Note: the PDK is modified. The flow below ran on IHP SG13G2 with a modified .lib file, in which the cells' delays, pin capacitances and power were randomly rescaled. The results are therefore not those of the original IHP SG13G2. The other PDK files (.lef, .gds, wire RC) are unchanged.

$ cat config.mk
export PLATFORM = ihp-sg13g2
export DESIGN_NAME = call_stack_flat
export DESIGN_NICKNAME = d
export VERILOG_FILES = /design/src/rtl/call_stack_if.sv /design/src/rtl/call_stack.sv /design/src/flat_wrapper.sv
export SDC_FILE = /design/constraint.sdc
export NUM_CORES = 1
export LEC_CHECK = 0
export ABC_AREA = 1
export BUFFER_PORTS_ARGS = -buffer_cell sg13g2_buf_2
export CELL_PAD_IN_SITES_DETAIL_PLACEMENT = 0
export CELL_PAD_IN_SITES_GLOBAL_PLACEMENT = 1
export CORE_ASPECT_RATIO = 0.9
export CORE_MARGIN = 24
export CORE_UTILIZATION = 34
export CTS_CLUSTER_SIZE = 7
export DETAILED_ROUTE_END_ITERATION = 6
export GPL_ROUTABILITY_DRIVEN = 1
export LIB_FILES = /design/modified/sg13g2_stdcell_typ_1p20V_25C.lib
export PLACE_DENSITY_LB_ADDON = 0.1
export SKIP_CTS_REPAIR_TIMING = 1
export SYNTH_ARGS = -nofsm -noshare
export SYNTH_HDL_FRONTEND = slang
export SYNTH_SLANG_ARGS = --single-unit
$ cat constraint.sdc
create_clock -name clk -period 2.1 [get_ports clk]
set_input_delay 0.42 -clock clk [delete_from_list [all_inputs] [get_ports clk]]
set_output_delay 0.42 -clock clk [all_outputs]
set_load 0.05 [all_outputs]
$ cat src/rtl/call_stack_if.sv
// Decode-side bundle for the return-address stack: CALL/RETURN strobes in, popped address and status out.
// master = decode/pcounter side, slave = call_stack.
interface call_stack_if #(
  parameter int DEPTH = 8,
  parameter int AW    = 11
);
  localparam int CW = $clog2(DEPTH) + 1;

  logic          push;
  logic          pop;
  logic [AW-1:0] pc_in;
  logic          clr_flags;
  logic [AW-1:0] ret_addr;
  logic          ret_valid;
  logic [AW-1:0] top;
  logic [CW-1:0] count;
  logic          overflow;
  logic          underflow;

  modport master (
    output push, pop, pc_in, clr_flags,
    input  ret_addr, ret_valid, top, count, overflow, underflow
  );

  modport slave (
    input  push, pop, pc_in, clr_flags,
    output ret_addr, ret_valid, top, count, overflow, underflow
  );
endinterface

$ cat src/rtl/call_stack.sv
// Circular return-address stack; ret_addr/ret_valid 1 clk after pop, top/count 1 clk after push.
// Never stalls: overflow overwrites the oldest entry, underflow returns the stale wrapped entry.
module call_stack #(
  parameter int DEPTH = 8,
  parameter int AW    = 11
) (
  input  logic          clk,
  input  logic          reset,
  call_stack_if.slave   bus
);
  localparam int PW = $clog2(DEPTH);
  localparam int CW = PW + 1;
  localparam logic [CW-1:0] FULL = CW'(DEPTH);

  logic [AW-1:0] stack [DEPTH];
  logic [PW-1:0] sp;
  logic [PW-1:0] sp_m1;
  logic [CW-1:0] cnt;
  logic [AW-1:0] ret_addr_q;
  logic          ret_valid_q;
  logic          ovf_q;
  logic          unf_q;

  logic [PW-1:0] nxt_sp;
  logic [CW-1:0] nxt_cnt;
  logic          wr_en;
  logic [PW-1:0] wr_idx;
  logic          do_ret;
  logic          ovf_set;
  logic          unf_set;

  assign sp_m1 = sp - PW'(1);

  always_comb begin
    nxt_sp  = sp;
    nxt_cnt = cnt;
    wr_en   = 1'b0;
    wr_idx  = sp;
    do_ret  = 1'b0;
    ovf_set = 1'b0;
    unf_set = 1'b0;
    unique case ({bus.push, bus.pop})
      2'b10: begin
        wr_en  = 1'b1;
        nxt_sp = sp + PW'(1);
        if (cnt == FULL) ovf_set = 1'b1;
        else             nxt_cnt = cnt + CW'(1);
      end
      2'b01: begin
        do_ret = 1'b1;
        nxt_sp = sp_m1;
        if (cnt == '0) unf_set = 1'b1;
        else           nxt_cnt = cnt - CW'(1);
      end
      2'b11: begin
        do_ret = 1'b1;
        wr_en  = 1'b1;
        if (cnt != '0) begin
          // Replace the top in place: the returned frame is swapped for the new one.
          wr_idx = sp_m1;
        end else begin
          unf_set = 1'b1;
          nxt_sp  = sp + PW'(1);
          nxt_cnt = CW'(1);
        end
      end
      default: ;
    endcase
  end

  always_ff @(posedge clk or negedge reset) begin
    if (!reset) begin
      for (int i = 0; i < DEPTH; i++) stack[i] <= '0;
      sp          <= '0;
      cnt         <= '0;
      ret_addr_q  <= '0;
      ret_valid_q <= 1'b0;
      ovf_q       <= 1'b0;
      unf_q       <= 1'b0;
    end else begin
      if (wr_en) stack[wr_idx] <= bus.pc_in;
      sp          <= nxt_sp;
      cnt         <= nxt_cnt;
      ret_valid_q <= do_ret;
      if (do_ret) ret_addr_q <= stack[sp_m1];
      // A new event in the same cycle as clr_flags keeps the flag set.
      ovf_q <= ovf_set | (ovf_q & ~bus.clr_flags);
      unf_q <= unf_set | (unf_q & ~bus.clr_flags);
    end
  end

  assign bus.ret_addr  = ret_addr_q;
  assign bus.ret_valid = ret_valid_q;
  assign bus.top       = stack[sp_m1];
  assign bus.count     = cnt;
  assign bus.overflow  = ovf_q;
  assign bus.underflow = unf_q;
endmodule

$ cat src/flat_wrapper.sv
// flat-port wrapper written by rule: the top's interface ports become plain ports
module call_stack_flat 
#(
  parameter int DEPTH = 8,
  parameter int AW    = 11
)
  (clk, reset, bus_push, bus_pop, bus_pc_in, bus_clr_flags, bus_ret_addr, bus_ret_valid, bus_top, bus_count, bus_overflow, bus_underflow);
  call_stack_if #(.DEPTH(DEPTH), .AW(AW)) bus_i ();
  input  logic clk;
  input  logic reset;
  input wire logic [$bits(bus_i.push)-1:0] bus_push;
  input wire logic [$bits(bus_i.pop)-1:0] bus_pop;
  input wire logic [$bits(bus_i.pc_in)-1:0] bus_pc_in;
  input wire logic [$bits(bus_i.clr_flags)-1:0] bus_clr_flags;
  output wire logic [$bits(bus_i.ret_addr)-1:0] bus_ret_addr;
  output wire logic [$bits(bus_i.ret_valid)-1:0] bus_ret_valid;
  output wire logic [$bits(bus_i.top)-1:0] bus_top;
  output wire logic [$bits(bus_i.count)-1:0] bus_count;
  output wire logic [$bits(bus_i.overflow)-1:0] bus_overflow;
  output wire logic [$bits(bus_i.underflow)-1:0] bus_underflow;
  assign bus_i.push = bus_push;
  assign bus_i.pop = bus_pop;
  assign bus_i.pc_in = bus_pc_in;
  assign bus_i.clr_flags = bus_clr_flags;
  assign bus_ret_addr = bus_i.ret_addr;
  assign bus_ret_valid = bus_i.ret_valid;
  assign bus_top = bus_i.top;
  assign bus_count = bus_i.count;
  assign bus_overflow = bus_i.overflow;
  assign bus_underflow = bus_i.underflow;
  call_stack #(.DEPTH(DEPTH), .AW(AW)) u_core (.clk(clk), .reset(reset), .bus(bus_i));
endmodule
$ cat ihp-sg13g2_excerpts/config.mk
# Some lines of ihp-sg13g2/config.mk
# A value set with ?= is a default, which the design's own settings replace.
export DONT_USE_CELLS += \
sg13g2_lgcp_1 \
sg13g2_sighold \
sg13g2_slgcp_1 \
sg13g2_dfrbp_2
export IO_PLACER_V ?= Metal2
export IO_PLACER_H ?= Metal3
export MIN_ROUTING_LAYER    ?= Metal2
export MAX_ROUTING_LAYER    ?= Metal5
$ cat ihp-sg13g2_excerpts/tech.lef
# Some lines of ihp-sg13g2/lef/sg13g2_tech.lef
LAYER Metal2
  TYPE ROUTING ;
  DIRECTION VERTICAL ;
  PITCH 0.48 ;
  WIDTH 0.20 ;
END Metal2
LAYER Metal3
  TYPE ROUTING ;
  DIRECTION HORIZONTAL ;
  PITCH 0.42 ;
  WIDTH 0.20 ;
END Metal3
LAYER Metal4
  TYPE ROUTING ;
  DIRECTION VERTICAL ;
  PITCH 0.48 ;
  WIDTH 0.20 ;
END Metal4
LAYER Metal5
  TYPE ROUTING ;
  DIRECTION HORIZONTAL ;
  PITCH 0.42 ;
  WIDTH 0.20 ;
END Metal5
# Some lines of ihp-sg13g2/lef/sg13g2_stdcell.lef
SITE CoreSite
  CLASS CORE ;
  SIZE 0.48 BY 3.78 ;
END CoreSite
$ cat ihp-sg13g2_excerpts/setRC.tcl
# Some lines of ihp-sg13g2/setRC.tcl
# kohm/um and pF/um, for estimates until the routed wires are extracted.
set_layer_rc -layer Metal2 -resistance 2.53519E-03 -capacitance 1.69121E-04
set_layer_rc -layer Metal3 -resistance 1.54329E-03 -capacitance 1.82832E-04
set_layer_rc -layer Metal4 -resistance 6.31424E-04 -capacitance 1.66454E-04
set_layer_rc -layer Metal5 -resistance 6.84051E-04 -capacitance 8.57431E-05
set_wire_rc -signal -resistance 2.07259E-03 -capacitance 1.73072E-04
set_wire_rc -clock -resistance 2.48603E-03 -capacitance 1.44812E-04
$ cat ihp-sg13g2_excerpts/modified/cells.lib
/* Modified .lib (not the original IHP SG13G2 values) */
/* Excerpt of the modified library that the flow read. Cells: for some kinds of gate, the type with
   the most total area after synthesis of the first run. Some cells of the worst setup path after
   synthesis of the first run are included. Some of that path's arcs have their delay table, with
   only the index points near the path's slews and loads. The other tables are samples, cut to their
   first index points. Other cells, attributes and tables are omitted. */
/* /design/modified/sg13g2_stdcell_typ_1p20V_25C.lib (modified) */
library (sg13g2_stdcell_typ_1p20V_25C) {
  delay_model : table_lookup;
  capacitive_load_unit (1,pf);
  leakage_power_unit : "1pW";
  time_unit : "1ns";
  voltage_unit : "1V";
  nom_voltage : 1.2;
  power_lut_template (POWER_7x7ds1) {
    variable_1 : input_transition_time;
    variable_2 : total_output_net_capacitance;
  }
  lu_table_template (TIMING_DELAY_7x7ds1) {
    variable_1 : input_net_transition;
    variable_2 : total_output_net_capacitance;
  }
  power_lut_template (passive_POWER_7x1ds1) {
    variable_1 : input_transition_time;
  }
  cell (sg13g2_a21oi_1) {
    area : 9.072;
    pin (Y) {
      direction : "output";
      function : "!((A1*A2)+B1)";
      timing () {
        related_pin : "A2";
        timing_sense : negative_unate;
        timing_type : combinational;
        cell_rise (TIMING_DELAY_7x7ds1) {
          index_1 ("0.0186, 0.0966");
          index_2 ("0.0234, 0.039, 0.0648");
          values ( \
            "0.251709, 0.373677, 0.575384", \
            "0.29651, 0.418669, 0.620306" \
          );
        }
      }
    }
    pin (A1) {
      direction : "input";
      capacitance : 0.00322489;
    }
    pin (A2) {
      direction : "input";
      capacitance : 0.00326295;
    }
    pin (B1) {
      direction : "input";
      capacitance : 0.00307977;
    }
  }
  cell (sg13g2_a22oi_1) {
    area : 10.8486;
    cell_leakage_power : 165.249;
    pin (Y) {
      direction : "output";
      function : "!((A1*A2)+(B1*B2))";
    }
    pin (A1) {
      direction : "input";
      capacitance : 0.00332086;
    }
    pin (A2) {
      direction : "input";
      capacitance : 0.00331239;
    }
    pin (B1) {
      direction : "input";
      capacitance : 0.00325052;
    }
    pin (B2) {
      direction : "input";
      capacitance : 0.00322647;
    }
  }
  cell (sg13g2_buf_8) {
    area : 23.5872;
    cell_leakage_power : 512.591;
    pin (X) {
      direction : "output";
      function : "A";
      timing () {
        related_pin : "A";
        timing_sense : positive_unate;
        timing_type : combinational;
        cell_rise (TIMING_DELAY_7x7ds1) {
          index_1 ("0.0186, 0.0966");
          index_2 ("0.001, 0.1872");
          values ( \
            "0.0692793, 0.159602", \
            "0.116161, 0.207942" \
          );
        }
      }
    }
    pin (A) {
      direction : "input";
      capacitance : 0.0105359;
    }
  }
  cell (sg13g2_dfrbpq_1) {
    area : 48.9888;
    cell_leakage_power : 311.415;
    pin (Q) {
      direction : "output";
      function : "IQ";
      timing () {
        related_pin : "CLK";
        timing_sense : non_unate;
        timing_type : rising_edge;
        cell_rise (TIMING_DELAY_7x7ds1) {
          index_1 ("0.0186, 0.0966");
          index_2 ("0.001, 0.0234");
          values ( \
            "0.132865, 0.188323", \
            "0.164801, 0.220747" \
          );
        }
      }
    }
    pin (CLK) {
      direction : "input";
      capacitance : 0.00254811;
      internal_power () {
        rise_power (passive_POWER_7x1ds1) {
          index_1 ("0.0186, 0.0966");
          values ( \
            "0.0055234, 0.00533025" \
          );
        }
      }
    }
    pin (D) {
      direction : "input";
      capacitance : 0.00130605;
    }
    pin (RESET_B) {
      direction : "input";
      capacitance : 0.00467973;
    }
    ff (IQ,IQN) {
      clear : "RESET_B'";
      clocked_on : "CLK";
      next_state : "D";
    }
  }
  cell (sg13g2_inv_1) {
    area : 5.4432;
    cell_leakage_power : 64.8933;
    pin (Y) {
      direction : "output";
      function : "!(A)";
    }
    pin (A) {
      direction : "input";
      capacitance : 0.00338359;
    }
  }
  cell (sg13g2_inv_2) {
    area : 7.2576;
    pin (Y) {
      direction : "output";
      function : "!(A)";
      timing () {
        related_pin : "A";
        timing_sense : negative_unate;
        timing_type : combinational;
        cell_fall (TIMING_DELAY_7x7ds1) {
          index_1 ("0.0186, 0.0966, 0.174");
          index_2 ("0.001, 0.0468");
          values ( \
            "0.0167837, 0.0695169", \
            "0.0331916, 0.113732", \
            "0.0416733, 0.146654" \
          );
        }
      }
    }
    pin (A) {
      direction : "input";
      capacitance : 0.00669636;
    }
  }
  cell (sg13g2_mux2_1) {
    area : 18.144;
    cell_leakage_power : 275.9;
    pin (X) {
      direction : "output";
      function : "(!S*A0)+(S*A1)";
      timing () {
        related_pin : "A0";
        timing_sense : positive_unate;
        timing_type : combinational;
        cell_rise (TIMING_DELAY_7x7ds1) {
          index_1 ("0.0186, 0.0966, 0.174");
          index_2 ("0.001, 0.0234");
          values ( \
            "0.0754296, 0.142855", \
            "0.109336, 0.177079", \
            "0.13241, 0.201005" \
          );
        }
      }
    }
    pin (A0) {
      direction : "input";
      capacitance : 0.0035591;
    }
    pin (A1) {
      direction : "input";
      capacitance : 0.0036923;
    }
    pin (S) {
      direction : "input";
      capacitance : 0.0064644;
    }
  }
  cell (sg13g2_nand2_1) {
    area : 7.2576;
    cell_leakage_power : 79.6207;
    pin (Y) {
      direction : "output";
      function : "!(A*B)";
      timing () {
        related_pin : "A";
        timing_sense : negative_unate;
        timing_type : combinational;
        cell_fall (TIMING_DELAY_7x7ds1) {
          index_1 ("0.174, 0.3294");
          index_2 ("0.001, 0.0234, 0.039");
          values ( \
            "0.0874777, 0.267593, 0.359353", \
            "0.110834, 0.342016, 0.449662" \
          );
        }
      }
      internal_power () {
        related_pin : "B";
        rise_power (POWER_7x7ds1) {
          index_1 ("0.0186, 0.0966, 0.174");
          index_2 ("0.001, 0.0234, 0.039");
          values ( \
            "0.00138107, 0.00148553, 0.00146805", \
            "0.00127306, 0.00138915, 0.00139283", \
            "0.00135543, 0.00134549, 0.00137176" \
          );
        }
      }
    }
    pin (A) {
      direction : "input";
      capacitance : 0.00303023;
    }
    pin (B) {
      direction : "input";
      capacitance : 0.00312703;
    }
  }
  cell (sg13g2_nor2_1) {
    area : 7.2576;
    cell_leakage_power : 76.2896;
    pin (Y) {
      direction : "output";
      function : "!(A+B)";
    }
    pin (A) {
      direction : "input";
      capacitance : 0.00389207;
    }
    pin (B) {
      direction : "input";
      capacitance : 0.0037364;
    }
  }
  cell (sg13g2_nor2_2) {
    area : 10.8864;
    pin (Y) {
      direction : "output";
      function : "!(A+B)";
      timing () {
        related_pin : "A";
        timing_sense : negative_unate;
        timing_type : combinational;
        cell_rise (TIMING_DELAY_7x7ds1) {
          index_1 ("0.0186, 0.0966");
          index_2 ("0.001, 0.0234, 0.039, 0.0648");
          values ( \
            "0.0374249, 0.100893, 0.143982, 0.214929", \
            "0.0595917, 0.130053, 0.173898, 0.245247" \
          );
        }
      }
    }
    pin (A) {
      direction : "input";
      capacitance : 0.00742825;
    }
    pin (B) {
      direction : "input";
      capacitance : 0.00717353;
    }
  }
  cell (sg13g2_o21ai_1) {
    area : 9.072;
    cell_leakage_power : 143.103;
    pin (Y) {
      direction : "output";
      function : "!((A1+A2)*B1)";
      timing () {
        related_pin : "A1";
        timing_sense : negative_unate;
        timing_type : combinational;
        cell_rise (TIMING_DELAY_7x7ds1) {
          index_1 ("0.0186, 0.0966");
          index_2 ("0.001, 0.0234, 0.039");
          values ( \
            "0.0695152, 0.232572, 0.344223", \
            "0.0991622, 0.266273, 0.378219" \
          );
        }
      }
      internal_power () {
        related_pin : "B1";
        rise_power (POWER_7x7ds1) {
          index_1 ("0.0186, 0.0966");
          index_2 ("0.001, 0.0234");
          values ( \
            "0.00101842, 0.00132726", \
            "0.000926194, 0.00118532" \
          );
        }
      }
    }
    pin (A1) {
      direction : "input";
      capacitance : 0.00320297;
    }
    pin (A2) {
      direction : "input";
      capacitance : 0.00317357;
    }
    pin (B1) {
      direction : "input";
      capacitance : 0.00304915;
    }
  }
  cell (sg13g2_xnor2_1) {
    area : 14.5152;
    cell_leakage_power : 214.244;
    pin (Y) {
      direction : "output";
      function : "!(A^B)";
      timing () {
        related_pin : "A";
        timing_sense : non_unate;
        timing_type : combinational;
        cell_rise (TIMING_DELAY_7x7ds1) {
          index_1 ("0.0186, 0.0966");
          index_2 ("0.001, 0.0234, 0.039");
          values ( \
            "0.0522203, 0.178958, 0.265293", \
            "0.0786603, 0.20984, 0.296524" \
          );
        }
      }
    }
    pin (A) {
      direction : "input";
      capacitance : 0.0053407;
    }
    pin (B) {
      direction : "input";
      capacitance : 0.00483389;
    }
  }
}
Results with the modified .lib:
# == Yosys cells after proc, flatten, opt, wreduce, memory -nomap -nowiden ==
# Index checks and enable logic that the tools add are counted.
# word_totals
reg_bits,109
in_bits,16
output_inout_bits,29
word_cells,64
# classes
add_sub_neg,4
magnitude_cmp,3
eq_ne,7
muxes,21
bitwise_logic,7
reduce_logical,8
# op_table
cell,count
$bwmux W88,1
$bmux W11 S3,1
$demux W11 S3,1
$mux W11,3
$mux W4,3
$pmux W4 S3,1
$mux W3,3
$pmux W3 S3,1
$ge A4 B4 Y1 const B,2
$not A3 Y4,2
$mux W1,6
$ne A2 B2 Y1 const B,3
$add A4 B1 Y4 const B,1
$eq A2 B2 Y1 const B,2
$eq A4 B4 Y1 const B,1
$logic_not A4 Y1,1
$lt A4 B1 Y1 const B,1
$reduce_and A4 Y1,1
$reduce_bool A4 Y1,1
$reduce_or A2 Y1,2
$sub A4 B1 Y4 const B,1
$add A3 B1 Y3 const B,1
$reduce_bool A3 Y1,1
$sub A3 B1 Y3 const B,1
7 further kinds,9

# == Logic depth before layout (Yosys ltp) ==
# Gate-level depths: netlist of the first run.
# depth
ltp_word,9
depth_mapped,14
mapped_depth_nobuf,12

# == Worst setup path before layout of the first run ==
# OpenSTA, ideal clock, no wires.
# synth_timing
kind,reg2out
startpoint,reg u_core.sp[0]
endpoint,out bus_top[7]
arrival_ns,1.298
t_required_ns,1.680
path_slack_ns,0.382
stages_incl_launch_ff,7
path_buffers,2
cell_sequence,dfrbpq_1 buf_8 inv_2 nor2_2 buf_1 nand2_1 a21oi_1
# synth_between
elab_chain_len,5
# synth_lines
element,line_no,text
from (decl),call_stack.sv:16,logic [PW-1:0] sp;
from (signal assigned),call_stack.sv:82,sp <= nxt_sp;
$sub A3 B1 Y3,call_stack.sv:32,assign sp_m1 = sp - PW'(1);
$not A3 Y4 (not written as such),call_stack.sv:94,assign bus.top = stack[sp_m1];
$bmux W11 S3,call_stack.sv:94,
$mux W11 (not written as such) (2 in a row),call_stack.sv:94,
to (decl),flat_wrapper.sv:17,output wire logic [$bits(bus_i.top)-1:0] bus_top;
# Every way passes these cells. The select of a mux whose other input is x is not followed.

# == Worst setup path after layout of the first run ==
# layout_timing
startpoint,reg u_core.sp[1]
endpoint,out bus_top[9]
# Same word-level chain as after synthesis.

# == The excerpt's cells in the synthesized netlist of the first run ==
# synth_cell_usage
cell,count,area_um2
dfrbpq_1,109,5339.8
o21ai_1,125,1134.0
nand2_1,89,645.9
inv_1,104,566.1
buf_8,13,306.6
nor2_1,33,239.5
mux2_1,11,199.6
a22oi_1,16,173.6
nor2_2,13,141.5
xnor2_1,8,116.1
a21oi_1,9,81.6
inv_2,3,21.8
other types (12),91,938.0
all cells,624,9904.2

# == Worst setup path after synthesis of the first run, arc by arc ==
# OpenSTA, ideal clock, no wires.
# synth_path_start
kind,reg2out
launch_clock_arrival_ns,0.0000
# synth_path_arcs
cell,pins,edge_in_out,in_slew_ns,fanout,output_load_pF,arc_delay_ns
dfrbpq_1,CLK -> Q,rise -> rise,0.0000,1,0.0107,0.1492
buf_8,A -> X,rise -> rise,0.0463,8,0.0330,0.1015
inv_2,A -> Y,rise -> fall,0.0384,7,0.0277,0.0559
nor2_2,A -> Y,fall -> rise,0.0488,9,0.0300,0.1306
buf_1,A -> X,rise -> rise,0.1340,10,0.0331,0.2316
nand2_1,A -> Y,rise -> fall,0.1778,1,0.0032,0.1060
a21oi_1,A2 -> Y,fall -> rise,0.0781,2,0.0538,0.5233
# synth_capture
arrival_ns,1.2981
t_required_ns,1.6800
path_slack_ns,0.3819

Results with the modified .lib:
==> summary.txt, run 1 <==
Logic synthesis
  – Top post-synthesis cells by area: dfrbpq_1 (54%), o21ai_1 (11%), nand2_1 (6.5%)
  – Mean Syn Cell Area: 15.9 um2
  – Mux contribution to synthesized area: 2.02%
  – Cell variety after synth: 24
  – Syn_nets: 640
  – Synth Flop Type: dfrbpq_1
  – Gate count of the mapped netlist: 624
  – Post-synthesis cell area: 9900 um2
  – #FFs+latches synth: 109
  – Synth area leader: dfrbpq_1
  – Simple-gate share of the synthesized area: 15.7%
  – Top-area cell type share of the netlist area: 53.9%
  – Combinational family with the most area after synthesis: simple AND/OR/NAND/NOR gates
  – Compound-Gate Fraction of Synth Area: 15.3%
  – Most common cell in the netlist: o21ai_1
  – Yosys warnings: 1
  – Most common library cells after synthesis: o21ai_1 (125), dfrbpq_1 (109), inv_1 (104), nand2_1 (89)
  – Xor and xnor area share after synthesis: 1.32%
  – Post-synthesis sequential area ratio: 53.9%

Drt
  – Routed wl Metal3: 11.6 mm
  – First DRT Iteration DRCs: 176
  – Routed len/inst: 29.0 um
  – DRC: 0
  – Vias: 4323
  – Post-Route WL: 21.2 mm
  – Metal4 wire len: 142 um
  – Metal2 Wirelength: 9.48 mm
  – Antenna-violating nets left: 0
  – Vias per Instance: 5.91
  – DR pass1 iterations: 4

Flow run
  – Total of max-cap violations: 0

Worst hold path
  – Min-Delay Endpoint: u_core.bus.overflow
  – Hold WC Path Type: in2reg
  – Hold_sp: bus_clr_flags
  – Hold Crit Depth: 2

Timing
  – Final Max Tran Viols: 0
  – Minimum clock period: 2080 ps
  – Post-route worst setup slack: 17.6 ps
  – Period utilisation layout: 99.2%
  – RSZ-0062 raised after global routing: yes
  – F_max: 480 MHz
  – Setup violations, final: 0
  – Hold Fails Final Rpt: 0
  – Clk_skew: 7.56 ps
  – Worst-margin pin slew: 363 ps
  – Max-fanout violation count: 1
  – Slew headroom: 85.5%

Floorplan
  – Initial Util: 34.8%
  – Die Area: 47800 um2
  – Die X: 228 um
  – Rows: 42
  – Tap cells: 0
  – Die height: 210 um
  – Ports: 45
  – Core area: 28500 um2

Pwr
  – Worst IR Drop VDD: 9.88 mV
  – Leak pwr: 762 nW
  – Pwr Density: 682 nW/um2
  – Design Power: 7.85 mW

Setup path
  – Worst setup SP type: flip-flop
  – R2R Path Start: u_core.bus.count[1]
  – Worst EP arrival: 1660 ps
  – Stages on worst setup path: 8
  – WP buf/inv: 4
  – Max stage delay on crit path: 200 ps
  – Reg-to-reg critical path endpoint: u_core.stack[41]
  – CP delay by family, top: buffers and inverters
  – Crit-path max FO: 8
  – R2R Setup Slk: 160 ps
  – Crit path cell chain: inv_2 > nor2_2 > buf_8 > buf_1 > a22oi_1 > nor3_2 > nor2_2 > buf_8
  – Crit path required time: 1680 ps
  – Slowest-stage cell, CP: dfrbpq_2
  – FF-to-FF path depth: 10
  – Crit. End Element: output port
  – Crit Path Class: reg2out

Layout
  – # diodes: 0
  – Fin nets: 747
  – Post-route cell area: 11500 um2
  – Fillers: 1816
  – Area Overhead vs Synth: 16.2%
  – Layout cell share with drive strength beyond 1: 21.4%

Outcome
  – Failing checks: fanout limit
  – Outcome: complete, but fails checks

GRT
  – First-pass GRT wire length: 32.2 mm
  – Vias in the first global route: 4580
  – Initial antenna violation count: 0
  – Total gr overflow: 0
  – Largest net degree at the start of global routing: 17
  – Overall routing resource usage: 6.07%

Clock network
  – CTS H-tree lvls: 4
  – Num CTS Buffers: 17
  – Root Buffer: buf_8
  – Later-pin clock latency in the skew report: 430 ps
  – Clock buffer depth: 2
  – CTS Sinks: 109
  – Reg clk slew, reported paths: 40 ps
  – CTS tree: done

Placed design
  – DP Area: 10300 um2
  – GPL Wtd Cong: 0.508
  – Post-DP HPWL: 16.4 mm
  – Worst slack at placement: -18.6 ps
  – # port buffers: 44
how the worst max path moves through the flow:
stage                             from          endpoint  slack [ps]
after CTS                 u_core.sp[1]        bus_top[8]        -380
after global routing      u_core.sp[0]       bus_top[10]        -130
after global placement    u_core.sp[1]        bus_top[8]         110
final                     u_core.sp[1]        bus_top[9]          20
after detailed placement      bus_push  u_core.stack[41]         -20
after floorplan           u_core.sp[0]        bus_top[7]         380
cells by family after synthesis:
| logic type | Yosys count |
|---|---|
| flip-flops | 109 |
| buffers and inverters | 150 |
| XOR/XNOR | 9 |
| multiplexers | 11 |
| AO/OA/AOI/OAI | 159 |
| AND/OR/NAND/NOR | 186 |
cell usage in the layout, fill, tap and decap left out, types with 3 or more instances in the layout:
cell	Yosys	layout
o21ai_1	125	125
a22oi_1	16	16
a221oi_1	9	9
nand2_2	33	33
nand2b_1	3	3
buf_8	13	15
mux2_1	11	11
nor3_1	6	4
buf_2	11	50
nor2b_1	7	7
inv_1	104	102
buf_16	0	16
buf_4	3	9
a21oi_1	9	8
nand2_1	89	89
dfrbpq_1	109	107
xnor2_1	8	8
inv_2	3	5
nor2_2	13	22
buf_1	14	59
nor2_1	33	24
per-layer routing:
metal	up-vias	GRT usage, %	share of wire [%]
Metal2	2010	11.9	45
Metal3	36	12.2	55
Metal1	2277	-	-
Metal5	-	0	0
Metal4	0	0	0.67
sequential cells by signal, indices dropped and copies added, names as in the netlist:
register              count
u_core.bus.ret_addr      11
u_core.bus.underflow      1
u_core.bus.count          4
u_core.bus.overflow       1
u_core.sp                 3
u_core.stack             88
u_core.bus.ret_valid      1
per-stage QoR:
stage / hold WS (ps) / std cells / util (%) / TNS [ps]
floorplan: 248 / 624 / - / 0
global placement: 255 / 693 / 36.2 / 0
detailed placement: 258 / 695 / 36.2 / -24.7
CTS: 122 / 715 / 38.9 / -2850
global route: 129 / 732 / 40.4 / -785
finish: 151 / 732 / 40.4 / 0
area by class of cell:
| class | count | area, um2 | area share, % |
|---|---|---|---|
| timing repair buffer | 129 | 1320 | 11.5 |
| sequential | 109 | 5340 | 46.4 |
| multi-input combinational | 365 | 3460 | 30.0 |
| inverter | 109 | 613 | 5.33 |
| clock buffer | 20 | 771 | 6.70 |
power breakdown:
part	switching, mW	internal, mW
clock	0.633	1.01
combinational	2.54	1.22
sequential	0.339	2.10
total	3.51	4.34
(Power assumes the default switching activity.)
==> inputs of run 2 (changes only) <==
--- a/config.mk
+++ b/config.mk
@@ -16,7 +16,7 @@
 export DETAILED_ROUTE_END_ITERATION = 6
 export GPL_ROUTABILITY_DRIVEN = 1
 export LIB_FILES = /design/modified/sg13g2_stdcell_typ_1p20V_25C.lib
-export PLACE_DENSITY_LB_ADDON = 0.1
+export PLACE_DENSITY_LB_ADDON = 0.3
 export SKIP_CTS_REPAIR_TIMING = 1
 export SYNTH_ARGS = -nofsm -noshare
 export SYNTH_HDL_FRONTEND = slang
Results with the modified .lib:
==> run 2 against run 1 <==
Compared with the run above: the flow still finishes with violations (fanout limit); flip-flop and latch count unchanged; largest power group unchanged; fmax decreased by 0.72%; core utilization increased by 0.60 points; first-iteration DRC count unchanged; critical endpoint is now u_core.bus.ret_addr[5].
==> summary.txt, run 2 (synthesis gave the netlist of run 1 again) <==
Timing
  – Hold Fails Final Rpt: 0 (unchanged)
  – RSZ-0062 raised after global routing: yes
  – Worst-margin pin slew: 326 ps (-36.3 ps)
  – Final Max Tran Viols: 0 (unchanged)
  – Max-fanout violation count: 1 (unchanged)
  – Period utilisation layout: 99.9% (+0.72 points)
  – Slew headroom: 87.0% (+1.4 points)
  – F_max: 477 MHz (-0.72%)
  – WHS: 157 ps (+6.41 ps)
  – Minimum clock period: 2100 ps (+15.1 ps)
  – Setup violations, final: 0 (unchanged)
  – Clk_skew: 3.32 ps (-4.24 ps)

Setup path
  – Reg-to-reg critical path endpoint: u_core.bus.ret_addr[5]
  – R2R Setup Slk: 2 ps (-160 ps)
  – Crit. End Element: flip-flop
  – Worst setup SP type: flip-flop
  – R2R Path Start: u_core.sp[1]
  – Crit Path Class: reg2reg
  – FF-to-FF path depth: 17 (+7)
  – Crit-path max FO: 6 (-2)
  – Worst Setup SP: u_core.sp[1]
  – Crit path required time: 2420 ps (+740 ps)
  – Worst EP arrival: 2420 ps (+760 ps)

Pwr
  – Clk pwr share: 20.1% (-0.9 points)
  – Worst IR Drop VDD: 7.61 mV (-23%)
  – Pint: 4.48 mW (+3.4%)
  – Pwr Density: 691 nW/um2 (+1.3%)
  – Sequential power share: 30.5% (-0.6 points)
  – Logic pwr share: 49.4% (+1.5 points)
  – Design Power: 8.07 mW (+2.8%)
  – Net Sw Power: 3.58 mW (+2.1%)
  – Sw Share: 44.4% (-0.32 points)
  – Leak pwr: 760 nW (-0.22%)

GRT
  – Initial antenna violation count: 0 (unchanged)
  – First-pass GRT wire length: 30.9 mm (-4.0%)
  – Total gr overflow: 0 (unchanged)
  – Largest net degree at the start of global routing: 17 (unchanged)
  – Vias in the first global route: 4503 (-1.7%)
  – Overall routing resource usage: 5.74% (-0.33 points)

Layout
  – Top reg by flops: u_core.stack
  – # diodes: 0 (unchanged)
  – Commonest non-fill, non-tap cell in the layout: o21ai_1
  – Most frequent cells in the layout: o21ai_1 (125), dfrbpq_1 (107), inv_1 (103)
  – Fin nets: 756 (+1.2%)
  – Post-route cell area: 11700 um2 (+1.5%)
  – Fin cells: 741 (+1.2%)
  – Max reg flops: 88 (unchanged)
  – Final Util: 41.0% (+0.60 points)
  – Layout cell share with drive strength beyond 1: 21.5% (about the same)
  – Area Overhead vs Synth: 17.9%

Clock network
  – Num CTS Buffers: 17 (unchanged)
  – CTS tree: done
  – Later-pin clock latency in the skew report: 420 ps (about the same)
  – Clock buffer depth: 2 (unchanged)
  – Root Buffer: buf_8
  – CTS H-tree lvls: 4 (unchanged)
  – Reg clk slew, reported paths: 40 ps (about the same)
  – CTS Sinks: 109 (unchanged)

Worst hold path
  – Hold Crit Depth: 2 (unchanged)
  – Hold_sp: bus_clr_flags
  – Min-Delay Endpoint: u_core.bus.overflow
  – Hold WC Path Type: in2reg

Floorplan
  – Die X: 228 um (unchanged)
  – Initial Util: 34.8% (unchanged)
  – Die height: 210 um (unchanged)
  – Ports: 45 (unchanged)
  – Die Area: 47800 um2 (unchanged)
  – Tap cells: 0 (unchanged)
  – Rows: 42 (unchanged)
  – Core area: 28500 um2 (unchanged)

Drt
  – Routed len/inst: 27.8 um (-4.1%)
  – First DRT Iteration DRCs: 176 (unchanged)
  – Vias: 4315 (-0.19%)
  – Post-Route WL: 20.6 mm (-2.9%)
  – Vias per Instance: 5.82 (-1.4%)
  – Antenna-violating nets left: 0 (unchanged)
  – DRC: 0 (unchanged)
  – DR pass1 iterations: 4 (unchanged)

Flow run
  – Total of max-cap violations: 0 (unchanged)

Placed design
  – DP Area: 10300 um2 (-0.32%)
  – Post-DP HPWL: 15.8 mm (-3.3%)
  – Cells after DPL: 693 (-0.29%)
  – GPL Wtd Cong: 0.500 (-1.6%)
  – # port buffers: 44 (unchanged)

Outcome
  – Outcome: complete, but fails checks
  – Failing checks: fanout limit
[run 2: worst max path at each step]
stage	endpoint	slack, ps
global placement	bus_top[8]	50
detailed placement	u_core.stack[74]	40
global route	u_core.bus.ret_addr[5]	-130
finish	u_core.bus.ret_addr[5]	2
CTS	bus_top[6]	-370
floorplan	bus_top[7]	380
[run 2: area by class of cell]
type                    count  area, um2
multi-input cells         365       3480
inverters                 109        626
fillers                  1784      16800
clock buffers              20        771
repair buffers            138       1460
flip-flops and latches    109       5340
[run 2: power by group through the flow]
stage | sequential [mW] | combinational (mW) | clock [mW]
after floorplan | 2.58 | 2.04 | 0
after global placement | 2.46 | 3.14 | 0
after detailed placement | 2.47 | 3.17 | 0
after CTS | 2.46 | 3.19 | 1.66
after global routing | 2.53 | 4.38 | 1.72
final | 2.46 | 3.99 | 1.62
[run 2: metrics by stage]
stage	worst slack, ps	TNS [ps]
global route	-132	-857
floorplan	382	0
CTS	-373	-3590
global placement	50.0	0
finish	2.50	0
detailed placement	44.6	0
[run 2: per-layer routing]
layer,wire (um),GRT usage (%)
Metal2,10200,12.7
Metal5,0,0
Metal4,298,0
Metal3,10100,10.4
[run 2: critical path, stage by stage, from the launching register on]
cell and delay [ps]:
dfrbpq_2 220, nor2_2 130, nand2_2 120, inv_4 50, buf_8 100, a21oi_1 80, a221oi_1 240, nor2_2 130
buf_1 120, buf_1 90, buf_1 90, buf_1 90, buf_1 80, buf_1 80, buf_1 90, buf_1 80
buf_1 90, mux2_1 110
